**src/rtl/udp_pkg.sv**
```systemverilog
// Shared definitions for the UDP transmit path: scheduler state encoding,
// timing defaults, counter widths and the frame constants used by the transmitter.
package udp_pkg;

    typedef logic [1:0] sched_state_t;

    localparam sched_state_t ST_IDLE = 2'd0;
    localparam sched_state_t ST_WAIT = 2'd1;
    localparam sched_state_t ST_GAP  = 2'd2;

    localparam int DEF_IFG_CYCLES     = 12;
    localparam int DEF_TIMEOUT_CYCLES = 4096;

    localparam int SENT_COUNT_W  = 32;
    localparam int ABORT_COUNT_W = 16;

    // The gap counter needs at least one bit even when no gap is configured.
    function automatic int gap_cnt_w(input int ifg);
        int w;
        w = $clog2(ifg + 1);
        return (w < 1) ? 1 : w;
    endfunction

    localparam logic [47:0] FRAME_SRC_MAC  = 48'h02_00_00_00_00_01;
    localparam logic [47:0] FRAME_DST_MAC  = 48'hFF_FF_FF_FF_FF_FF;
    localparam logic [31:0] FRAME_SRC_IP   = 32'hC0A8_0164;
    localparam logic [31:0] FRAME_DST_IP   = 32'hC0A8_01FF;
    localparam logic [15:0] FRAME_SRC_PORT = 16'd5000;
    localparam logic [15:0] FRAME_DST_PORT = 16'd5001;

endpackage

```
**src/rtl/udp_tx_scheduler_rr_arbiter.sv**
```systemverilog
// Combinational round-robin pick: first set request bit searching upward
// from the slot after rr_last, wrapping modulo NUM_REQ.
module rr_arbiter
    import udp_pkg::*;
#(
    parameter int NUM_REQ = 4,
    parameter int IDX_W   = $clog2(NUM_REQ)
) (
    input  logic [NUM_REQ-1:0] req,
    input  logic [IDX_W-1:0]   rr_last,
    output logic [IDX_W-1:0]   winner,
    output logic               valid
);

    logic [IDX_W-1:0] idx;

    always_comb begin
        winner = '0;
        valid  = 1'b0;
        idx    = '0;
        for (int i = 1; i <= NUM_REQ; i++) begin
            idx = IDX_W'((int'(rr_last) + i) % NUM_REQ);
            if (!valid && req[idx]) begin
                valid  = 1'b1;
                winner = idx;
            end
        end
    end

endmodule

```
**src/rtl/udp_tx_scheduler.sv**
```systemverilog
// Round-robin scheduler sharing one UDP/GMII transmitter between NUM_REQ sources.
// Handshake: send_packet is a one-cycle request; packet_sent is a one-cycle completion.
module udp_tx_scheduler
    import udp_pkg::*;
#(
    parameter int NUM_REQ        = 4,
    parameter int IFG_CYCLES     = DEF_IFG_CYCLES,
    parameter int TIMEOUT_CYCLES = DEF_TIMEOUT_CYCLES
) (
    input  logic                     clk,
    input  logic                     rst,
    input  logic                     enable,
    input  logic [NUM_REQ-1:0]       req,
    output logic [NUM_REQ-1:0]       grant,
    output logic [NUM_REQ-1:0]       done,
    output logic [NUM_REQ-1:0]       err,
    output logic                     send_packet,
    input  logic                     packet_sent,
    output logic                     busy,
    output logic                     timeout_flag,
    output logic [SENT_COUNT_W-1:0]  sent_count,
    output logic [ABORT_COUNT_W-1:0] abort_count,
    output sched_state_t             state
);

    localparam int IDX_W = $clog2(NUM_REQ);
    localparam int TMR_W = $clog2(TIMEOUT_CYCLES);
    localparam int GAP_W = gap_cnt_w(IFG_CYCLES);

    localparam logic [IDX_W-1:0] RR_RESET  = IDX_W'(NUM_REQ - 1);
    localparam logic [TMR_W-1:0] TMR_LAST  = TMR_W'(TIMEOUT_CYCLES - 1);
    localparam logic [GAP_W-1:0] GAP_LAST  = GAP_W'((IFG_CYCLES > 0) ? IFG_CYCLES - 1 : 0);
    localparam logic             GAP_USED  = (IFG_CYCLES > 0);
    // With no gap the done/err cycle is already an IDLE cycle.
    localparam sched_state_t     ST_AFTER  = (IFG_CYCLES > 0) ? ST_GAP : ST_IDLE;

    logic [IDX_W-1:0] rr_last;
    logic [TMR_W-1:0] timer;
    logic [GAP_W-1:0] gap_cnt;
    logic [IDX_W-1:0] winner;
    logic             arb_valid;

    rr_arbiter #(
        .NUM_REQ (NUM_REQ),
        .IDX_W   (IDX_W)
    ) u_arb (
        .req     (req),
        .rr_last (rr_last),
        .winner  (winner),
        .valid   (arb_valid)
    );

    always_ff @(posedge clk) begin
        if (rst) begin
            state        <= ST_IDLE;
            grant        <= '0;
            done         <= '0;
            err          <= '0;
            send_packet  <= 1'b0;
            busy         <= 1'b0;
            timeout_flag <= 1'b0;
            sent_count   <= '0;
            abort_count  <= '0;
            rr_last      <= RR_RESET;
            timer        <= '0;
            gap_cnt      <= '0;
        end else begin
            done        <= '0;
            err         <= '0;
            send_packet <= 1'b0;
            case (state)
                ST_IDLE: begin
                    if (enable && arb_valid) begin
                        grant       <= NUM_REQ'(1) << winner;
                        send_packet <= 1'b1;
                        rr_last     <= winner;
                        timer       <= '0;
                        busy        <= 1'b1;
                        state       <= ST_WAIT;
                    end
                end
                ST_WAIT: begin
                    timer <= timer + 1'b1;
                    // rr_last holds the owner for the whole frame.
                    if (packet_sent) begin
                        done[rr_last] <= 1'b1;
                        grant         <= '0;
                        sent_count    <= sent_count + 1'b1;
                        gap_cnt       <= '0;
                        busy          <= GAP_USED;
                        state         <= ST_AFTER;
                    end else if (timer == TMR_LAST) begin
                        err[rr_last]  <= 1'b1;
                        grant         <= '0;
                        timeout_flag  <= 1'b1;
                        if (abort_count != '1) begin
                            abort_count <= abort_count + 1'b1;
                        end
                        gap_cnt       <= '0;
                        busy          <= GAP_USED;
                        state         <= ST_AFTER;
                    end
                end
                ST_GAP: begin
                    if (gap_cnt == GAP_LAST) begin
                        busy  <= 1'b0;
                        state <= ST_IDLE;
                    end else begin
                        gap_cnt <= gap_cnt + 1'b1;
                    end
                end
                default: begin
                    grant <= '0;
                    busy  <= 1'b0;
                    state <= ST_IDLE;
                end
            endcase
        end
    end

endmodule

```
**config.mk**
```make
export PLATFORM = asap7
export DESIGN_NAME = udp_tx_scheduler
export DESIGN_NICKNAME = d
export VERILOG_FILES = /design/src/rtl/udp_pkg.sv /design/src/rtl/udp_tx_scheduler_rr_arbiter.sv /design/src/rtl/udp_tx_scheduler.sv
export SDC_FILE = /design/constraint.sdc
export NUM_CORES = 1
export LEC_CHECK = 0
export ABC_AREA = 0
export BUFFER_PORTS_ARGS = -buffer_cell BUFx2_ASAP7_75t_R
export CAP_MARGIN = 10
export CORE_MARGIN = 1.5
export CORE_UTILIZATION = 60
export CORNER = BC
export CTS_BUF_LIST = BUFx16f_ASAP7_75t_R
export CTS_CLUSTER_SIZE = 8
export DETAILED_ROUTE_END_ITERATION = 8
export GPL_TIMING_DRIVEN = 0
export PLACE_DENSITY_LB_ADDON = 0.15
export SYNTH_ARGS = -nofsm -noshare
export SYNTH_HDL_FRONTEND = slang
export SYNTH_SLANG_ARGS = --single-unit
```
**constraint.sdc**
```tcl
# times in ps, capacitances in fF
create_clock -name clk -period 550 [get_ports clk]
set_input_delay 110 -clock clk [delete_from_list [all_inputs] [get_ports clk]]
set_output_delay 110 -clock clk [all_outputs]
set_load 2 [all_outputs]
```
* Yosys cells after proc, flatten, opt, wreduce, memory -nomap -nowiden
Cells that the tools add are included.
** Word-level totals
- Output and inout port bits :: 65
- Logic and storage cells :: 100
- Register bits :: 83
** Operators by class
- Magnitude comparators :: 6
- Eq/ne operators :: 9
- Add/subtract/negate cells :: 8
- Multiplexer cells :: 37
- Shifts and indexed selects :: 1
- Bitwise logic cells :: 5
- Reductions and logical operators :: 22
** Operator list (count)
- 32-bit by 1-bit adder with 32-bit output, second input constant :: 1
- 12-bit case mux with 2 select lines :: 1
- 16-bit by 1-bit adder with 16-bit output, second input constant :: 1
- 2-bit 2-to-1 mux :: 8
- 4-bit 2-to-1 mux :: 4
- 16-bit inequality test, second input constant :: 1
- 2-bit by 3-bit < comparator with 1-bit output, second input constant :: 5
- 1-bit 2-to-1 mux :: 14
- 12-bit by 1-bit adder with 12-bit output, second input constant :: 1
- 12-bit equality test, second input constant :: 1
- 12-bit 2-to-1 mux :: 1
- 4-bit case mux with 3 select lines :: 1
- 3-bit AND reduction :: 4
- 1-bit binary-select mux with 2-bit select :: 4
- 4-bit case mux with 2 select lines :: 1
- 2-bit inequality test, second input constant :: 3
- 2-bit case mux with 3 select lines :: 1
- 2-bit AND reduction :: 3
- 1-bit logical AND :: 5
- 1-bit inverter :: 5
- 2-bit by 1-bit adder with 2-bit output, second input constant :: 2
- 2-bit adder, second input constant :: 2
- 4-bit by 1-bit adder with 4-bit output, second input constant :: 1
- 4-bit equality test, second input constant :: 1
- 14 further kinds :: 17

* Depth between registers and ports, before layout
Gate-level depths: netlist of run 1.
- Word-level depth :: 16
- Depth in mapped cells :: 7
- Mapped depth without buffers :: 5

* By module
From an unflattened synthesis of run 1, not the netlist that was laid out.
** Second synthesis, totals
- Cell total of the unflattened synthesis :: 515
- Area total of the unflattened synthesis :: 63.510 um^2
** Modules (own cells, without submodules)
- udp_tx_scheduler :: cells an instance 499, times used 1, seq. area each 24.203 um^2, area an instance 62.213 um^2
- rr_arbiter :: cells an instance 16, times used 1, seq. area each 0.000 um^2, area an instance 1.298 um^2

* Least setup slack after synthesis of run 1
No wires, ideal clock.
- Path kind :: input port to flip-flop
- Start :: input packet_sent
- End :: register sent_count[16]
- Arrival time :: 247.8 ps
- Path slack :: 287.1 ps
- Setup time :: 15.0 ps
- Cell stages on the path :: 7
- Cells stage by stage :: INVx1 OR5x1 BUFx3 BUFx3 OR4x1 XNOR2x1 AND2x2
** On the way
- Word-level cells in the longest chain between the ends :: 1
** RTL lines
- from (decl) :: RTL line udp_tx_scheduler.sv:18 : input logic packet_sent,
- 2-bit AND reduction (no line)
- to (signal assigned) :: RTL line udp_tx_scheduler.sv:88 : sent_count <= sent_count + 1'b1;
- to (decl) :: RTL line udp_tx_scheduler.sv:21 : output logic [SENT_COUNT_W-1:0] sent_count,
No other way between the ends.
A chain may end at the register's enable or synchronous reset.

* Worst setup path after layout of run 1
- Start :: register state[1]
- End :: output state[1]
** RTL lines
- from (decl) :: RTL line udp_tx_scheduler.sv:23 : output sched_state_t state
- from (signal assigned) :: RTL line udp_tx_scheduler.sv:55 : state <= ST_IDLE;
- from (signal assigned) :: RTL line udp_tx_scheduler.sv:79 : state <= ST_WAIT;
- from (signal assigned) :: RTL line udp_tx_scheduler.sv:91 : state <= ST_AFTER;
No word-level cell between the ends.

==> results of run 1 <==
[worst register-to-register path, delay by kind of cell, from the launching register on]
family | cells | stage delay (ps)
AND/OR/NAND/NOR | 4 | 138
flip-flops | 1 | 50
buffers and inverters | 1 | 24
AO/OA/AOI/OAI | 1 | 9
[per-stage QoR]
step           area, um2  power (uW)  hold WS [ps]  worst slack (ps)
5_1_grt             74.6         648          40.8               288
2_1_floorplan       63.7         354          37.0               287
3_3_place_gp        71.0         372          38.5               261
4_1_cts             74.6         636          39.1               295
6_report            74.6         635          38.9               296
3_5_place_dp        71.0         373          39.0               260
[registers in the layout, indices dropped and copies added, names as in the netlist]
| name | cells |
|---|---|
| busy | 1 |
| state | 2 |
| err | 4 |
| rr_last | 2 |
| timeout_flag | 1 |
| send_packet | 1 |
| gap_cnt | 4 |
| abort_count | 16 |
| timer | 12 |
| sent_count | 32 |
| done | 4 |
| grant | 4 |
[power groups by stage]
| stage | clock (uW) | combinational, uW | sequential [uW] |
|---|---|---|---|
| 2_1_floorplan | 0 | 96.5 | 257 |
| 3_3_place_gp | 0 | 114 | 258 |
| 3_5_place_dp | 0 | 115 | 258 |
| 4_1_cts | 268 | 115 | 253 |
| 5_1_grt | 275 | 121 | 252 |
| 6_report | 267 | 116 | 252 |
[worst paths after layout]
path	start	to	slack, ps	cells after the start
setup / recovery	state[1]	state[1]	296	3
hold / removal	abort_count[11]	abort_count[11]	39	1
hold reg to reg	abort_count[11]	abort_count[11]	39	1
setup reg to reg	timer[8]	abort_count[9]	316	6
[cell families (layout without fill, tap and decap cells)]
group,Yosys count,count (layout),synth area share
XOR/XNOR,15,15,0.0387
AND/OR/NAND/NOR,210,210,0.309
buffers and inverters,112,199,0.0909
AO/OA/AOI/OAI,95,95,0.181
flip-flops,83,83,0.380
[placed cells by master (no fill, tap or decap)]
cell type / n
AND2x2: 34
AND3x1: 34
AND4x1: 4
AND5x1: 1
AO21x1: 15
AO21x2: 1
AO221x1: 3
AO31x2: 5
AO32x1: 5
AO33x2: 1
AOI211x1: 3
AOI21x1: 10
AOI221x1: 1
AOI22x1: 2
BUFx16f: 10
BUFx2: 92
BUFx3: 4
BUFx6f: 1
DFFHQNx1: 83
INVx1: 87
INVx2: 3
INVx3: 2
NAND2x1: 17
NAND3x1: 2
NOR2x1: 16
NOR3x1: 2
OA211x2: 11
OA21x2: 9
OAI21x1: 29
OR2x2: 13
OR3x1: 40
OR4x1: 30
OR4x2: 2
OR5x1: 14
OR5x2: 1
XNOR2x1: 4
XNOR2x2: 11
[final cells by class]
| type | instances | area, um2 | area share |
|---|---|---|---|
| plain buffers | 26 | 2.03 | 0.0272 |
| clock buffers | 10 | 3.21 | 0.0430 |
| clock inverters | 6 | 0.365 | 0.00489 |
| inverters | 86 | 3.76 | 0.0504 |
| multi-input cells | 320 | 33.7 | 0.452 |
| flip-flops and latches | 83 | 24.2 | 0.325 |
| well taps | 74 | 2.16 | 0.0289 |
| repair buffers | 71 | 5.18 | 0.0694 |
[layer usage]
layer,share of wire,vias up,global-route usage
M1,-,1927,-
M2,0.37,2543,0.186
M3,0.51,284,0.188
M4,0.087,60,0.0244
M5,0.036,0,0.0333
M6,0,0,0
M7,0,-,0
==> metrics.md, run 1 <==
| Metric | Value |
|---|---|
| Area contributors post-synth | `DFFHQNx1, INVx1, OR3x1` |
| Commonest register cell after synthesis | `DFFHQNx1` |
| Mean area per synthesized cell | `~0.12 um2` |
| Largest net degree at the start of global routing | `14` |
| Routed wire length on M4 | `between 100 and 150 um` |
| CTS tree | `done` |
| Max cap viols | `0` |
| Starting Density | `0.621` |
| Yosys warning total | `1` |
| Initial DRT Pass Iterations | `4` |
| Net Sw Frac | `0.275` |
| Row count | `37` |
| Synth cell types | `34` |
| Synth top cells by count | `INVx1, DFFHQNx1, OR3x1` |
| Crit path launch type | `flip-flop` |
| Root Buffer | `BUFx16f` |
| Clk_skew | `3.45 ps` |
| Filler instances | `between 500 and 600` |
| M3 wire len | `about 660 um` |
| Antenna-violating nets left | `0` |
| Total setup buffers inserted after CTS | `0` |
| GRT Residual Overflow | `0` |
| Crit Path Max Fanout | `10` |
| Sw power | `174 uW` |
| Share of cells above drive strength 1 | `0.332` |
| Seq/Total Area, Yosys | `0.380` |
| Post-DP HPWL | `between 900 and 1000 um` |
| Family with the most delay on the worst path | `buffers and inverters` |
| Worst-path clk slew | `roughly 9.2 ps` |
| Post-cts resize count | `0` |
| Tmin final | `approximately 250 ps` |
| Syn nets | `~520` |
| CTS max path bufs | `2` |
| All-Layer GR Usage | `0.0887` |
| WL/cell | `1.93 um` |
| DR vias | `slightly below 5,000` |
| Fin crit share | `0.462` |
| Post-Syn Area | `approximately 64 um2` |
| Final WL | `1300 um` |
| Part of the power in registers | `0.397` |
| Placed cells | `660` |
| VDD IR max | `around 3800 uV` |
| Post-synthesis cell count | `between 500 and 600` |
| Ant. Diodes | `0` |
| Gate power share | `0.182` |
| Cts bufs inserted | `9` |
| Hold crit path type | `reg -> reg` |
| Area Overhead vs Synth | `17.1%` |
| Fmax | `3930 MHz` |
| Layout Nets | `605` |
| Crit path required time | `between 400 and 500 ps` |
| Fin util | `0.728` |
| Worst-margin pin slew | `around 66 ps` |
| Die Width | `13.3 um` |
| Setup Total Neg Slack | `0 ps` |
| DR vias/cell | `between 7 and 8` |
| WP data arrival | `roughly 140 ps` |
| Core Box Area | `102 um2` |
| CTS sink count | `83` |
| Top Ports | `between 70 and 80` |
| Die area | `177 um2` |
| Remaining DRCs | `0` |
| Status | `finished clean` |
| RSZ-0062 raised after global routing | `false` |
| Clock power frac | `0.420` |
| First-pass GRT wire length | `around 2100 um` |
| CP max stage delay | `between 40 and 50 ps` |
| P_leak | `0.0485 uW` |
| DR iter-0 viols | `approximately 110` |
| Synthesized flop and latch total | `83` |
| Final cell count without fillers | `~680` |
| Die H | `around 13 um` |
| Input/output buffers | `71` |
| Final setup viols | `0` |
| Hold buffers post-CTS | `0` |
| Async S/R FF share, synth | `0` |
| Cell Chain, Critical Path | `INVx1 -> BUFx2 -> BUFx2` |
| Worst setup path class | `reg -> out` |
| Headroom to the max-slew limit | `0.794` |
| # H-tree levels | `3` |
| Placer Congestion | `approximately 0.55` |
| Setup crit end kind | `output port` |
| M2 Wirelength | `approximately 480 um` |
| Worst Path Buf+Inv | `3` |
| Leading area contributor after synthesis | `DFFHQNx1` |
| Synth top area share | `0.380` |
| Number of global-route vias before repair | `between 4,000 and 5,000` |
| Most numerous cell in the Yosys netlist | `INVx1` |
| Most frequent CP cell | `BUFx2` |
| Internal power | `~460 uW` |
| Clock Latency Late Sink | `roughly 38 ps` |
| Pwr/cell area | `between 8000 and 9000 nW/um2` |
| CP max-delay cell | `DFFHQNx1` |
| Slew Viols, Final | `0` |
| Hold Vio Cnt, Final | `0` |
Power figures use the tool's default switching activity.
==> inputs of run 2 (changes only) <==
- CORE_UTILIZATION: 60 -> 52
- clock period: 550 -> 220 ps (I/O delays scaled with it)
==> run 2 against run 1 <==
  * Routed wire length grew 3.3%
  * Sequential share of layout area decreased by 0.85 points
  * Sequential power grew 150%
  * Critical path depth up 3
  * Clock-buffer cell count did not move
  * Flip-flop and latch count is the same
  * Combinational power rose to 2.6 times the previous value
  * Non-clock buffer count is 18 higher
  * Largest cell class unchanged
  * Critical path type is now reg -> reg
==> metrics.md, run 2 (same netlist as run 1, synthesis figures left out) <==
| Metric | Value |
|---|---|
| Tmin final | `~220 ps` |
| WL/cell | `approximately 1.9 um` |
| DR vias | `roughly 5,000` |
| Layout Nets | `about 620` |
| Remaining DRCs | `0` |
| Pwr/cell area | `20,800 nW/um2` |
| Fin crit share | `0.984` |
| CP max stage delay | `49 ps` |
| Input/output buffers | `a little over 70` |
| Core Box Area | `between 100 and 150 um2` |
| All-Layer GR Usage | `0.0832` |
| CTS max path bufs | `2` |
| RSZ-0062 raised after global routing | `true` |
| Final setup viols | `0` |
| Slew Viols, Final | `0` |
| Top flop regs | `sent_count x32, abort_count x16, timer x12` |
| Status | `finished clean` |
| Number of global-route vias before repair | `about 4,500` |
| Fmax | `around 4600 MHz` |
| Headroom to the max-slew limit | `0.797` |
| DR vias/cell | `~7.2` |
| Largest Register | `sent_count` |
| Worst setup path class | `reg -> reg` |
| Cts bufs inserted | `9` |
| # H-tree levels | `3` |
| Crit path launch type | `flip-flop` |
| Footprint of the multi-input gates | `around 34 um2` |
| Starting Density | `0.535` |
| Die area | `198 um2` |
| Hold buffers post-CTS | `0` |
| Placer Congestion | `about 0.54` |
| Placed cells | `~670` |
| Share of cells above drive strength 1 | `0.365` |
| First-pass GRT wire length | `roughly 2100 um` |
| WP data arrival | `244 ps` |
| Die H | `roughly 14 um` |
| CTS sink count | `83` |
| P_leak | `about 0.052 uW` |
| Initial DRT Pass Iterations | `4` |
| Top Ports | `73` |
| Largest net degree at the start of global routing | `14` |
| Filler instances | `637` |
| Die Width | `between 10 and 15 um` |
| Number of flip-flops in the largest register | `32` |
| GRT Residual Overflow | `0` |
| Clock Latency Late Sink | `~38 ps` |
| Hold Vio Cnt, Final | `0` |
| FF-to-FF setup slack | `between 3 and 4 ps` |
| Final cell count without fillers | `700` |
| Worst-path clk slew | `~8.8 ps` |
| CTS tree | `done` |
| Antenna-violating nets left | `0` |
| Ant. Diodes | `0` |
| Reg area | `approximately 24 um2` |
| Setup crit end kind | `flip-flop` |
| Commonest non-fill, non-tap cell in the layout | `BUFx2` |
| Final WL | `between 1000 and 1500 um` |
| Post-DP HPWL | `~1000 um` |
| Max cap viols | `0` |
| Row count | `40` |
| Crit path required time | `about 250 ps` |
| DR iter-0 viols | `roughly 130` |
| Hold crit path type | `in -> reg` |
| Commonest non-fill, non-tap cells in the layout | `BUFx2, INVx1, DFFHQNx1` |
| Crit Path Max Fanout | `8` |
| Root Buffer | `BUFx16f` |
| Area Overhead vs Synth | `20.7%` |
| CP max-delay cell | `DFFHQNx2` |
| Cell Chain, Critical Path | `OR3x1 -> OR4x1 -> BUFx6f -> OR5x1 -> XNOR2x2 -> AND2x2` |
| VDD IR max | `around 12,000 uV` |
| Clk_skew | `2.76 ps` |
| Fin util | `0.646` |
| Worst-margin pin slew | `~65 ps` |
-- run 2: timing repair --
| action | CTS | global route |
|---|---|---|
| resized for setup | 8 | 10 |
| setup buffers | 10 | 8 |
| setup endpoints to repair | 27 | 16 |
| pin swaps | 4 | 9 |
-- run 2: worst max-delay path, delay by kind of cell (launching register included) --
family | cells | cell delay [ps]
DFF | 1 | 49
xor gates and xnor gates | 1 | 24
and+or+nand+nor | 4 | 114
buffers and inverters | 1 | 19
-- run 2: final cells by class --
class | count | share of cell area
well taps | 80 | 0.0304
plain buffers | 26 | 0.0305
multi-input cells | 320 | 0.440
inverters | 86 | 0.0489
flip-flops and latches | 83 | 0.316
clock buffers | 10 | 0.0417
clock inverters | 6 | 0.00455
repair buffers | 89 | 0.0878
-- run 2: routing by layer --
metal / track usage / vias to the layer above / wire length [um]
M5: 0.0280 / 0 / 44
M3: 0.169 / 341 / 661
M7: 0 / - / 0
M4: 0.0263 / 58 / 120
M6: 0 / 0 / 0
M1: - / 1963 / -
M2: 0.183 / 2659 / 521
-- run 2: worst paths after layout --
path	from	endpoint	depth (start not counted)
min reg2reg	abort_count[15]	abort_count[15]	1
max reg2reg	sent_count[7]	sent_count[27]	6
min	rst	sent_count[30]	3
max	sent_count[7]	sent_count[27]	6
-- run 2: per-stage QoR --
stage | power (uW) | hold WS, ps | TNS (ps) | worst slack [ps] | area, um2
2_1_floorplan | 884 | 37.0 | -4.21 | -4.21 | 63.7
3_3_place_gp | 931 | 39.3 | -128 | -15.3 | 71.2
3_5_place_dp | 933 | 39.5 | -151 | -16.6 | 71.2
4_1_cts | 1600 | 35.6 | -0.364 | -0.364 | 75.9
5_1_grt | 1640 | 37.7 | -1.30 | -0.774 | 76.9
6_report | 1600 | 38.7 | 0 | 3.62 | 76.9
-- run 2: power breakdown --
group	switching (uW)	internal (uW)
clock	249	420
combinational	177	126
sequential	15.3	612
total	442	1160
